### config.mk
export PLATFORM = asap7
export DESIGN_NAME = ex_wb_dest_pipe
export DESIGN_NICKNAME = d
export VERILOG_FILES = /design/src/rtl/ex_wb_dest_pipe_pkg.sv /design/src/rtl/ex_wb_dest_pipe_dest_slot.sv /design/src/rtl/ex_wb_dest_pipe.sv
export SDC_FILE = /design/constraint.sdc
export NUM_CORES = 1
export LEC_CHECK = 0
export ABC_AREA = 1
export BUFFER_PORTS_ARGS = -buffer_cell BUFx2_ASAP7_75t_R
export CAP_MARGIN = 30
export CORE_ASPECT_RATIO = 1.75
export CORE_UTILIZATION = 40
export CORNER = WC
export CTS_BUF_LIST = BUFx8_ASAP7_75t_R BUFx16f_ASAP7_75t_R
export CTS_CLUSTER_SIZE = 30
export DETAILED_ROUTE_END_ITERATION = 7
export PLACE_DENSITY = 0.67
export SLEW_MARGIN = 10
export SYNTH_ARGS = -nofsm -noshare
export SYNTH_HDL_FRONTEND = slang
export SYNTH_SLANG_ARGS = --single-unit
### constraint.sdc
# times in ps, capacitances in fF
create_clock -name clk -period 282 [get_ports clk]
set_clock_uncertainty 10 [all_clocks]
set_input_delay 42.3 -clock clk [delete_from_list [all_inputs] [get_ports clk]]
set_output_delay 42.3 -clock clk [all_outputs]
set_load 2 [all_outputs]
### src/rtl/ex_wb_dest_pipe_pkg.sv
// ex_wb_dest_pipe_pkg: destination-select encoding, default address width and slot layout.
package ex_wb_dest_pipe_pkg;
   localparam int REG_AW_DEF = 5;
   typedef enum logic [1:0] {
      DST_RT   = 2'b00,
      DST_RD   = 2'b01,
      DST_LINK = 2'b10,
      DST_NONE = 2'b11
   } dst_sel_e;
   typedef struct packed {
      logic [REG_AW_DEF-1:0] addr;
      logic                  wr;
   } slot_t;
endpackage

### src/rtl/ex_wb_dest_pipe_dest_slot.sv
// dest_slot: one in-flight destination register {addr, wr}; clear beats hold beats load.
module dest_slot #(
   parameter int AW = 5
) (
   input  logic          clk,
   input  logic          rst_n,
   input  logic          hold,
   input  logic          clear,
   input  logic [AW-1:0] d_addr,
   input  logic          d_wr,
   output logic [AW-1:0] addr,
   output logic          wr
);
   logic [AW-1:0] addr_d, addr_q;
   logic          wr_d, wr_q;
   always_comb begin
      addr_d = clear ? '0 : hold ? addr_q : d_addr;
      wr_d   = clear ? 1'b0 : hold ? wr_q : d_wr;
   end
   always_ff @(posedge clk) begin
      if (!rst_n) begin
         addr_q <= '0;
         wr_q   <= 1'b0;
      end else begin
         addr_q <= addr_d;
         wr_q   <= wr_d;
      end
   end
   assign addr = addr_q;
   assign wr   = wr_q;
endmodule

### src/rtl/ex_wb_dest_pipe.sv
// ex_wb_dest_pipe: EX destination select carried through NSTAGE slots to the register-file write port.
// Optional LINK_DEST_EN: dst_sel=10 selects LINK_REG instead of acting as no-write.
module ex_wb_dest_pipe
   import ex_wb_dest_pipe_pkg::*;
#(
   parameter int REG_AW   = REG_AW_DEF,
   parameter int NSTAGE   = 3,
   parameter int LINK_REG = 31
) (
   input  logic              clk,
   input  logic              rst_n,
   input  logic              issue_valid,
   input  logic              regwrite,
   input  logic [1:0]        dst_sel,
   input  logic [REG_AW-1:0] rt,
   input  logic [REG_AW-1:0] rd,
   input  logic              stall,
   input  logic              flush,
   input  logic [REG_AW-1:0] id_rs,
   input  logic [REG_AW-1:0] id_rt,
   output logic [REG_AW-1:0] ex_wbadd,
   output logic [REG_AW-1:0] wbadd,
   output logic              wb_en,
   output logic [NSTAGE-1:0] hit_rs,
   output logic [NSTAGE-1:0] hit_rt
);
   logic [REG_AW-1:0] sel_addr;
   logic              sel_wr;
   logic [REG_AW-1:0] s_addr [NSTAGE];
   logic [NSTAGE-1:0] s_wr;
`ifdef LINK_DEST_EN
   always_comb begin
      sel_addr = dst_sel == DST_RD ? rd : dst_sel == DST_LINK ? REG_AW'(LINK_REG) : rt;
      sel_wr   = issue_valid & regwrite & (dst_sel != DST_NONE) & (|sel_addr);
   end
`else
   logic unused_link;
   assign unused_link = ^LINK_REG;
   always_comb begin
      sel_addr = dst_sel == DST_RD ? rd : rt;
      sel_wr   = issue_valid & regwrite & (dst_sel == DST_RT || dst_sel == DST_RD) & (|sel_addr);
   end
`endif
   assign ex_wbadd = sel_addr;
   for (genvar i = 0; i < NSTAGE; i++) begin : g_slot
      if (i == 0) begin : g_head
         dest_slot #(.AW(REG_AW)) u_slot (
            .clk(clk), .rst_n(rst_n), .hold(stall), .clear(flush),
            .d_addr(sel_addr), .d_wr(sel_wr), .addr(s_addr[i]), .wr(s_wr[i])
         );
      end else begin : g_tail
         dest_slot #(.AW(REG_AW)) u_slot (
            .clk(clk), .rst_n(rst_n), .hold(stall), .clear(1'b0),
            .d_addr(s_addr[i-1]), .d_wr(s_wr[i-1]), .addr(s_addr[i]), .wr(s_wr[i])
         );
      end
      // register 0 never counts as a producer
      assign hit_rs[i] = s_wr[i] & (s_addr[i] == id_rs) & (|id_rs);
      assign hit_rt[i] = s_wr[i] & (s_addr[i] == id_rt) & (|id_rt);
   end
   assign wbadd = s_addr[NSTAGE-1];
   assign wb_en = s_wr[NSTAGE-1];
endmodule

==> run summary, run 1 <==
total power - 182 µW
sequential share of the synthesized area - 26.0%
Final period util - 138%
final setup fails - 10
clock share of power - 30.8%
Slew Limit Fails - 0
unrepaired setup endpoints after global routing - true
Int Pwr - 134 µW
# rows - 34
cells after synthesis - 162
largest cells by area after synthesis - DFFHQNx1, XNOR2x2, AOI21x1
setup slack, reg-to-reg - 24 ps
Routed Wire Length - 440 µm
Iteration-0 DRC Markers - 17
drt pass-1 iters - 2
total core area - 48.6 µm²
Reg-to-Reg Start - g_slot[1].g_tail.u_slot.addr[3]$_SDFFE_PN0N_
f_max - 2570 MHz
dpl ws - -43.1 ps
gr busiest metal - M3
I/O Buffers - 44
Final min period - 389 ps
Cell Area, Synth - 20.2 µm²
Hold Crit Endpoint - g_slot[0].g_head.u_slot.wr$_SDFFE_PP0N_
Peak VDD IR - 3730 µV
Overall Global Routing Usage - 6.90%
average size of a mapped cell - 0.125 µm²
worst-margin pin slew - 112 ps
Die W - 7.37 µm
worst hold path depth - 4
# diodes - 0
adder-cell share of the synthesized area - 0%
hold_buf cts - 0
Reg clk slew, reported paths - 21 ps
hold wc startpoint - issue_valid
Final Worst Setup Slack - -107 ps
post-synth top area share - 26.0%
first-pass GRT wire length - 723 µm
Max-Cap Viols - 0
GR Util M2 - 12.7%
combinational family with the most area after synthesis - compound AO/OA/AOI/OAI gates
M3 track demand over resource - 15.7%
Final Cell Area - 29.0 µm²
Worst-Skew Late Latency - 62 ps
complex-gate fraction of the synthesized area - 29.8%
switch share - 26.2%
vias in the first global route - 1621
GRT Residual Overflow - 0
Max transition margin - 64.9%
CP top delay family - simple AND/OR/NAND/NOR gates
vias per std cell - 5.21
Comb power frac - 32.8%
Netlist cell types - 28
Syn Nets - 190
Static Leakage - 365 nW
post-route ant nets - 0
WP buf/inv - 1
Num CTS Buffers - 3
M4 GRT Util - 2.34%
Die Ht - 11.4 µm
area delta synth->final - 43.7%
Synth area leader - DFFHQNx1
Initial Utilization - 41.5%
Avg WL per Cell - 1.42 µm
Main synth FF type - DFFHQNx1
post-layout util - 59.7%
Hold Violations, Final - 0
highest cell delay on the worst timing path - 92 ps
share of layout cells above drive strength 1 - 59.5%
# IOs - 45
number of fill cells - 273
yosys warns - 1
Max Root-Sink Buffers - 2
flop and latch count out of synthesis - 18
CTS Sinks - 18
Max FO, Critical Path - 3
post-DP HPWL - 385 µm
largest net degree at the start of global routing - 19
failing checks - negative setup slack
Post-DP Area - 26.9 µm²
worst flop-to-flop path endpoint - g_slot[2].g_tail.u_slot.addr[3]$_SDFFE_PN0N_
nets - 271
die area - 84.0 µm²
H-tree depth - 1
XOR/XNOR Fraction of Synth Area - 16.8%
status - finished, violations left
sequential share of power - 36.4%
Worst EP required - 230 ps
crit path kind - register to primary output
P_sw - 47.8 µW
CP Capture Type - primary output
gpl congestion - 0.581
Crit-path slowest cell - DFFHQNx1
clock tree root driver cell - BUFx8
Via Count - 1616
FF-to-FF path depth - 5
asr flop ratio synth - 0%
CP arrival - 337 ps
CP Launch Type - register
PwrDens - 6280 nW/µm²
CTS tree - done
fraction of the mapped netlist area in simple logic gates - 15.5%
Post-route DRC - 0
CP cell instances - XNOR2x2 -> NOR2x1 -> AND3x1 -> AND3x2 -> BUFx6f
Worst Hold Class - input port to register
==> worst max path at each step <==
stage | startpoint | end | slack [ps] | cells after the start
2_1_floorplan | g_slot[0].g_head.u_slot.addr[0]$_SDFFE_PP0N_ | hit_rt[0] | -24 | 4
3_3_place_gp | g_slot[2].g_tail.u_slot.addr[2]$_SDFFE_PN0N_ | hit_rs[2] | -41 | 4
3_5_place_dp | g_slot[2].g_tail.u_slot.addr[2]$_SDFFE_PN0N_ | hit_rs[2] | -43 | 4
4_1_cts | g_slot[0].g_head.u_slot.addr[0]$_SDFFE_PP0N_ | hit_rt[0] | -111 | 5
5_1_grt | g_slot[0].g_head.u_slot.addr[0]$_SDFFE_PP0N_ | hit_rt[0] | -115 | 5
6_report | g_slot[0].g_head.u_slot.addr[0]$_SDFFE_PP0N_ | hit_rt[0] | -107 | 5
==> metal layers <==
metal	wire length, µm	share of wire [%]
M7	0	0
M6	0	0
M5	11	2.5
M4	38	8.6
M3	243	55
M2	146	33
==> worst min-delay path, delay by kind of cell <==
family          cells  cell delay, ps
buf+inv             1              23
simple gates        1              26
compound gates      2              22
==> cell type report <==
type                            count  area, µm²  area share, %
Multi-Input combinational cell    108       12.5           43.2
Sequential cell                    18       5.25           18.1
Tap cell                           68       1.98           6.84
Clock buffer                        4      0.700           2.41
Timing Repair Buffer               86       7.12           24.5
Inverter                           26       1.41           4.88
==> logic make-up after synthesis <==
kind of cell,after synthesis
simple gates,31
buf+inv,36
xor+xnor,21
flops,18
compound gates,56
==> power groups by stage <==
stage,clock (mW),combinational (mW),sequential [mW]
3_3_place_gp,0,0.0551,0.0679
3_5_place_dp,0,0.0552,0.0680
5_1_grt,0.0581,0.0625,0.0665
2_1_floorplan,0,0.0365,0.0684
4_1_cts,0.0568,0.0580,0.0663
6_report,0.0561,0.0597,0.0663
==> repair_timing <==
| item | in CTS | in global routing |
|---|---|---|
| endpoints found under the setup margin | 12 | 12 |
| gates resized for setup | 25 | 10 |
| setup buffers | 4 | 9 |
| pin swaps | 14 | 4 |
==> layout by cell type, fill, tap and decap left out, types with 2 or more instances in the layout <==
master / netlist / routed
INVx2: 3 / 8
NOR3x1: 2 / 2
BUFx8: 0 / 4
XOR2x2: 5 / 5
OAI21x1: 9 / 9
INVx1: 20 / 14
DFFHQNx1: 18 / 18
BUFx2: 4 / 64
INVx4: 3 / 3
BUFx3: 1 / 13
OA21x2: 12 / 12
OAI22x1: 2 / 2
BUFx6f: 5 / 9
AO21x1: 15 / 15
AND3x2: 0 / 2
NAND2x1: 10 / 10
OA211x2: 5 / 5
AOI21x1: 12 / 12
OR4x1: 4 / 4
XNOR2x2: 15 / 15
NOR2x1: 6 / 6
==> per-stage QoR <==
step | setup TNS, ps | std cells | hold slack [ps]
4_1_cts | -636 | 304 | 20.7
2_1_floorplan | -64.3 | 162 | 59.2
3_5_place_dp | -214 | 297 | 89.5
5_1_grt | -685 | 310 | 21.9
6_report | -604 | 310 | 21.3
3_3_place_gp | -207 | 297 | 89.4
==> flip-flops by register name, summed over array words and instances (netlist names) <==
name	cells
g_slot.g_head.u_slot.addr	5
g_slot.g_head.u_slot.wr	1
g_slot.g_tail.u_slot.addr	10
g_slot.g_tail.u_slot.wr	2
==> cell usage after synthesis, drive strengths merged, types with 3 or more instances <==
master / number
AND3: 3
AOI21: 12
OAI21: 9
INV: 26
OA21: 12
BUF: 10
AO21: 15
NAND2: 11
XNOR2: 16
NOR2: 6
DFFHQN: 18
OA211: 5
OR4: 4
XOR2: 5
(Power assumes the default switching activity.)
==> run 2, diff against run 1 <==
==> constraint.sdc (replaced) <==
# times in ps, capacitances in fF
create_clock -name clk -period 336 [get_ports clk]
set_clock_uncertainty 10 [all_clocks]
set_input_delay 50.4 -clock clk [delete_from_list [all_inputs] [get_ports clk]]
set_output_delay 50.4 -clock clk [all_outputs]
set_load 2 [all_outputs]
==> run summary, run 2 (synthesis gave the netlist of run 1 again) <==
status - finished, violations left (unchanged)
failing checks - negative setup slack (unchanged)
Max Root-Sink Buffers - 2 (unchanged)
post-route ant nets - 0 (unchanged)
# IOs - 45 (unchanged)
Int Pwr - 100 µW (was 134 µW)
Num CTS Buffers - 3 (unchanged)
total power - 138 µW (was 182 µW)
Slew Limit Fails - 0 (unchanged)
CP cell instances - XNOR2x2 -> NOR2x1 -> AND3x1 -> AND3x1 -> BUFx3 (was XNOR2x2 -> NOR2x1 -> AND3x1 -> AND3x2 -> BUFx6f)
Worst Hold Class - input port to register (unchanged)
Routed Wire Length - 420 µm (was 440 µm)
Peak VDD IR - 2440 µV (was 3730 µV)
max FFs per register - 10 (unchanged)
gpl congestion - 0.556 (was 0.581)
Avg WL per Cell - 1.46 µm (was 1.42 µm)
Max transition margin - 64.1% (was 64.9%)
CP top delay family - flip-flops (was simple AND/OR/NAND/NOR gates)
Iteration-0 DRC Markers - 32 (was 17)
area delta synth->final - 31.1% (was 43.7%)
crit path kind - register to primary output (unchanged)
clock tree root driver cell - BUFx8 (unchanged)
flip-flop and latch area - 5.25 µm² (unchanged)
Worst EP required - 276 ps (was 230 ps)
CP Launch Type - register (unchanged)
Crit-path slowest cell - DFFHQNx1 (unchanged)
I/O Buffers - 44 (unchanged)
nets - 250 (was 271)
Multi-input gate area - 12.5 µm² (about the same)
# rows - 34 (unchanged)
Max-Cap Viols - 0 (unchanged)
DR top layer - M5 (unchanged)
share of layout cells above drive strength 1 - 52.3% (was 59.5%)
M2 wire length - 136 µm (was 146 µm)
clock share of power - 27.8% (was 30.8%)
highest cell delay on the worst timing path - 96 ps (was 92 ps)
H-tree depth - 1 (unchanged)
switch share - 27.2% (was 26.2%)
Max FO, Critical Path - 3 (unchanged)
Final period util - 120%
Die Ht - 11.4 µm (unchanged)
Worst-Skew Late Latency - 62 ps (about the same)
CP arrival - 343 ps (was 337 ps)
WP buf/inv - 1 (unchanged)
largest net degree at the start of global routing - 24 (was 19)
Overall Global Routing Usage - 6.49% (was 6.90%)
first-pass GRT wire length - 670 µm (was 723 µm)
Die W - 7.37 µm (unchanged)
Static Leakage - 299 nW (was 365 nW)
final setup fails - 6 (was 10)
# diodes - 0 (unchanged)
P_sw - 37.5 µW (was 47.8 µW)
number of fill cells - 266 (was 273)
Final min period - 404 ps
Final Worst Setup Slack - -67.8 ps (was -107 ps)
post-DP HPWL - 366 µm (was 385 µm)
unrepaired setup endpoints after global routing - true (unchanged)
Post-route DRC - 0 (unchanged)
Via Count - 1548 (was 1616)
Hold Violations, Final - 0 (unchanged)
vias per std cell - 5.38 (was 5.21)
Comb power frac - 31.7% (was 32.8%)
CP Capture Type - primary output (unchanged)
CTS tree - done (unchanged)
sequential share of power - 40.5% (was 36.4%)
commonest non-fill, non-tap cell in the layout - BUFx2 (unchanged)
Initial Utilization - 41.5% (unchanged)
M3 WL post-DR - 226 µm (was 243 µm)
most used cell, CP - AND3x1
GRT Residual Overflow - 0 (unchanged)
worst-margin pin slew - 115 ps (was 112 ps)
die area - 84.0 µm² (unchanged)
final setup TNS - -336 ps (was -604 ps)
total core area - 48.6 µm² (unchanged)
Routed M4 length - 44 µm (was 38 µm)
hold_buf cts - 0 (unchanged)
vias in the first global route - 1497 (was 1621)
PwrDens - 5210 nW/µm² (was 6280 nW/µm²)
dpl ws - -1.71 ps (was -43.1 ps)
Reg clk slew, reported paths - 20 ps (was 21 ps)
commonest cells after routing, fill and taps aside - BUFx2, INVx1, DFFHQNx1 (was BUFx2, DFFHQNx1, AO21x1, XNOR2x2, INVx1)
CTS Sinks - 18 (unchanged)
f_max - 2480 MHz
drt pass-1 iters - 2 (unchanged)
[run 2: cell count changes in the layout (fill, tap and decap cells not counted), sizes merged]
cell,change
BUF,-22
[run 2: final cells by class]
cell class              count  area share, %
repair buffers             65           18.4
multi-input cells         108           47.3
flip-flops and latches     18           19.8
clock buffers               3           1.98
inverters                  26           5.02
well taps                  68           7.50
[run 2: worst paths after layout]
kind | startpoint | endpoint | slack (ps) | cells past startpoint
max | g_slot[0].g_head.u_slot.addr[0]$_SDFFE_PP0N_ | hit_rt[0] | -68 | 5
min | issue_valid | g_slot[0].g_head.u_slot.wr$_SDFFE_PP0N_ | 30 | 4
max reg2reg | g_slot[0].g_head.u_slot.addr[4]$_SDFFE_PP0N_ | g_slot[1].g_tail.u_slot.addr[4]$_SDFFE_PN0N_ | 86 | 4
min reg2reg | g_slot[1].g_tail.u_slot.wr$_SDFFE_PN0N_ | g_slot[2].g_tail.u_slot.wr$_SDFFE_PN0N_ | 79 | 1
[run 2: repair_timing]
action	4_1_cts	5_1_grt
gates resized for setup	6	1
setup buffers	3	1
setup endpoints to repair	6	6
pin swaps	16	9
[run 2: worst register-to-register path, stage delays in order (launching register included)]
cell and delay [ps]:
DFFHQNx1 93, INVx1 33, BUFx2 36, OA21x2 31, OA21x2 31
[run 2: power groups by stage]
| stage | clock network (mW) | registers (mW) | logic, mW |
|---|---|---|---|
| after floorplan | 0 | 0.0574 | 0.0306 |
| after global placement | 0 | 0.0574 | 0.0429 |
| after detailed placement | 0 | 0.0574 | 0.0430 |
| after CTS | 0.0390 | 0.0558 | 0.0437 |
| after global routing | 0.0409 | 0.0561 | 0.0456 |
| final | 0.0383 | 0.0559 | 0.0437 |
[run 2: metrics by stage]
| stage | instances | instance area (µm²) | util [%] | hold WS, ps |
|---|---|---|---|---|
| 2_1_floorplan | 162 | 20.2 | - | 67.3 |
| 3_5_place_dp | 281 | 25.5 | 52.5 | 79.9 |
| 5_1_grt | 288 | 26.4 | 54.4 | 30.2 |
| 6_report | 288 | 26.4 | 54.4 | 30.2 |
| 3_3_place_gp | 281 | 25.5 | 52.5 | 81.2 |
| 4_1_cts | 287 | 26.4 | 54.3 | 30.0 |
[run 2: layer usage]
layer	GRT usage, %	vias up
M7	0	-
M4	2.86	10
M5	2.65	0
M3	14.8	69
M2	10.8	819
M1	-	650
M6	0	0
==> run 3, diff against run 2 <==
--- a/config.mk
+++ b/config.mk
@@ -15,6 +15,7 @@
 export CTS_CLUSTER_SIZE = 30
 export DETAILED_ROUTE_END_ITERATION = 7
 export PLACE_DENSITY = 0.67
+export SKIP_LAST_GASP = 1
 export SLEW_MARGIN = 10
 export SYNTH_ARGS = -nofsm -noshare
 export SYNTH_HDL_FRONTEND = slang
==> run summary, run 3 (synthesis gave the netlist of run 1 again) <==
I/O Buffers - 44 (unchanged)
Routed M4 length - 46 µm (was 44 µm)
Slew Limit Fails - 0 (unchanged)
Die W - 7.37 µm (unchanged)
total core area - 48.6 µm² (unchanged)
Static Leakage - 299 nW (about the same)
CP Capture Type - primary output (unchanged)
area delta synth->final - 31.1% (unchanged)
clock tree root driver cell - BUFx8 (unchanged)
GRT Residual Overflow - 0 (unchanged)
worst-margin pin slew - 117 ps (was 115 ps)
Post-route DRC - 0 (unchanged)
Max-Cap Viols - 0 (unchanged)
# diodes - 0 (unchanged)
number of fill cells - 266 (unchanged)
Initial Utilization - 41.5% (unchanged)
Final Worst Setup Slack - -68.2 ps (was -67.8 ps)
Peak VDD IR - 2430 µV (was 2440 µV)
Max transition margin - 63.3% (was 64.1%)
worst flop-to-flop path endpoint - g_slot[1].g_tail.u_slot.addr[4]$_SDFFE_PN0N_ (unchanged)
M2 wire length - 135 µm (was 136 µm)
first-pass GRT wire length - 670 µm (unchanged)
DR top layer - M5 (unchanged)
Routed Wire Length - 418 µm (was 420 µm)
Via Count - 1524 (was 1548)
post-DP HPWL - 366 µm (unchanged)
post-layout util - 54.4% (unchanged)
crit path launch - g_slot[0].g_head.u_slot.addr[0]$_SDFFE_PP0N_ (unchanged)
vias per std cell - 5.29 (was 5.38)
status - finished, violations left (unchanged)
post-route ant nets - 0 (unchanged)
# IOs - 45 (unchanged)
unrepaired setup endpoints after global routing - true (unchanged)
Overall Global Routing Usage - 6.49% (unchanged)
crit path kind - register to primary output (unchanged)
# rows - 34 (unchanged)
CTS tree - done (unchanged)
Worst-Skew Late Latency - 62 ps (about the same)
flip-flop and latch area - 5.25 µm² (unchanged)
f_max - 2470 MHz (was 2480 MHz)
FF-to-FF path depth - 4 (unchanged)
Num CTS Buffers - 3 (unchanged)
PwrDens - 5210 nW/µm² (about the same)
H-tree depth - 1 (unchanged)
max FFs per register - 10 (unchanged)
CP arrival - 344 ps (was 343 ps)
M3 WL post-DR - 224 µm (was 226 µm)
Worst Hold Class - input port to register (unchanged)
Multi-input gate area - 12.5 µm² (unchanged)
CP Launch Type - register (unchanged)
Iteration-0 DRC Markers - 31 (was 32)
Worst EP required - 276 ps (about the same)
Hold Violations, Final - 0 (unchanged)
drt pass-1 iters - 2 (unchanged)
Max FO, Critical Path - 3 (unchanged)
CTS Sinks - 18 (unchanged)
final setup fails - 6 (unchanged)
commonest non-fill, non-tap cell in the layout - BUFx2 (unchanged)
die area - 84.0 µm² (unchanged)
gpl congestion - 0.556 (unchanged)
commonest cells after routing, fill and taps aside - BUFx2, INVx1, DFFHQNx1 (unchanged)
worst hold margin - 30.2 ps (about the same)
Avg WL per Cell - 1.45 µm (was 1.46 µm)
critical path capture point - hit_rt[0] (unchanged)
vias in the first global route - 1497 (unchanged)
Die Ht - 11.4 µm (unchanged)
largest net degree at the start of global routing - 24 (unchanged)
Reg clk slew, reported paths - 20 ps (about the same)
share of layout cells above drive strength 1 - 52.3% (unchanged)
Final period util - 120% (about the same)
setup slack, reg-to-reg - 86 ps (about the same)
Final min period - 404 ps (about the same)
Reg-to-Reg Start - g_slot[0].g_head.u_slot.addr[4]$_SDFFE_PP0N_ (unchanged)
Max Root-Sink Buffers - 2 (unchanged)
nets - 250 (unchanged)
failing checks - negative setup slack (unchanged)
run 3: power breakdown:
group | switching (mW) | internal, mW
logic | 0.0202 | 0.0232
clock network | 0.0145 | 0.0237
registers | 0.00274 | 0.0531
total | 0.0374 | 0.100
run 3: worst max-delay path, stage by stage (launching register included):
cell and delay (ps):
DFFHQNx1 96, XNOR2x2 66, NOR2x1 18, AND3x1 37
AND3x1 36, BUFx3 29
run 3: timing repair:
action,CTS,global route
setup endpoints to repair,6,6
cloned,0,0
setup buffers,3,1
hold buffers,0,0
resized for setup,6,1
pin swaps,16,8
run 3: area by class of cell:
| class | count | area share [%] |
|---|---|---|
| timing repair buffer | 65 | 18.4 |
| tap | 68 | 7.50 |
| multi-input combinational | 108 | 47.3 |
| inverter | 26 | 5.02 |
| clock buffer | 3 | 1.98 |
| sequential | 18 | 19.8 |
run 3: layer usage:
layer	GRT usage [%]	vias up
M5	2.65	0
M1	-	650
M7	0	-
M4	2.86	10
M3	14.8	77
M2	10.8	787
M6	0	0
run 3: worst min path at each step:
stage	cells past startpoint	from	slack, ps	end
CTS	4	issue_valid	30	g_slot[0].g_head.u_slot.wr$_SDFFE_PP0N_
finish	4	issue_valid	30	g_slot[0].g_head.u_slot.wr$_SDFFE_PP0N_
floorplan	2	rst_n	67	g_slot[1].g_tail.u_slot.addr[4]$_SDFFE_PN0N_
global route	4	issue_valid	30	g_slot[0].g_head.u_slot.wr$_SDFFE_PP0N_
detailed placement	1	g_slot[1].g_tail.u_slot.wr$_SDFFE_PN0N_	80	g_slot[2].g_tail.u_slot.wr$_SDFFE_PN0N_
global placement	1	g_slot[1].g_tail.u_slot.wr$_SDFFE_PN0N_	81	g_slot[2].g_tail.u_slot.wr$_SDFFE_PN0N_
run 3: stage by stage:
step | cell area, µm² | setup TNS (ps) | worst slack (ps) | instances | power, mW
after floorplan | 20.2 | 0 | 19.4 | 162 | 0.0881
after global placement | 25.5 | 0 | 2.41 | 281 | 0.100
after detailed placement | 25.5 | -1.71 | -1.71 | 281 | 0.100
after CTS | 26.4 | -337 | -67.0 | 287 | 0.139
after global routing | 26.4 | -384 | -77.0 | 288 | 0.143
final | 26.4 | -337 | -68.2 | 288 | 0.138
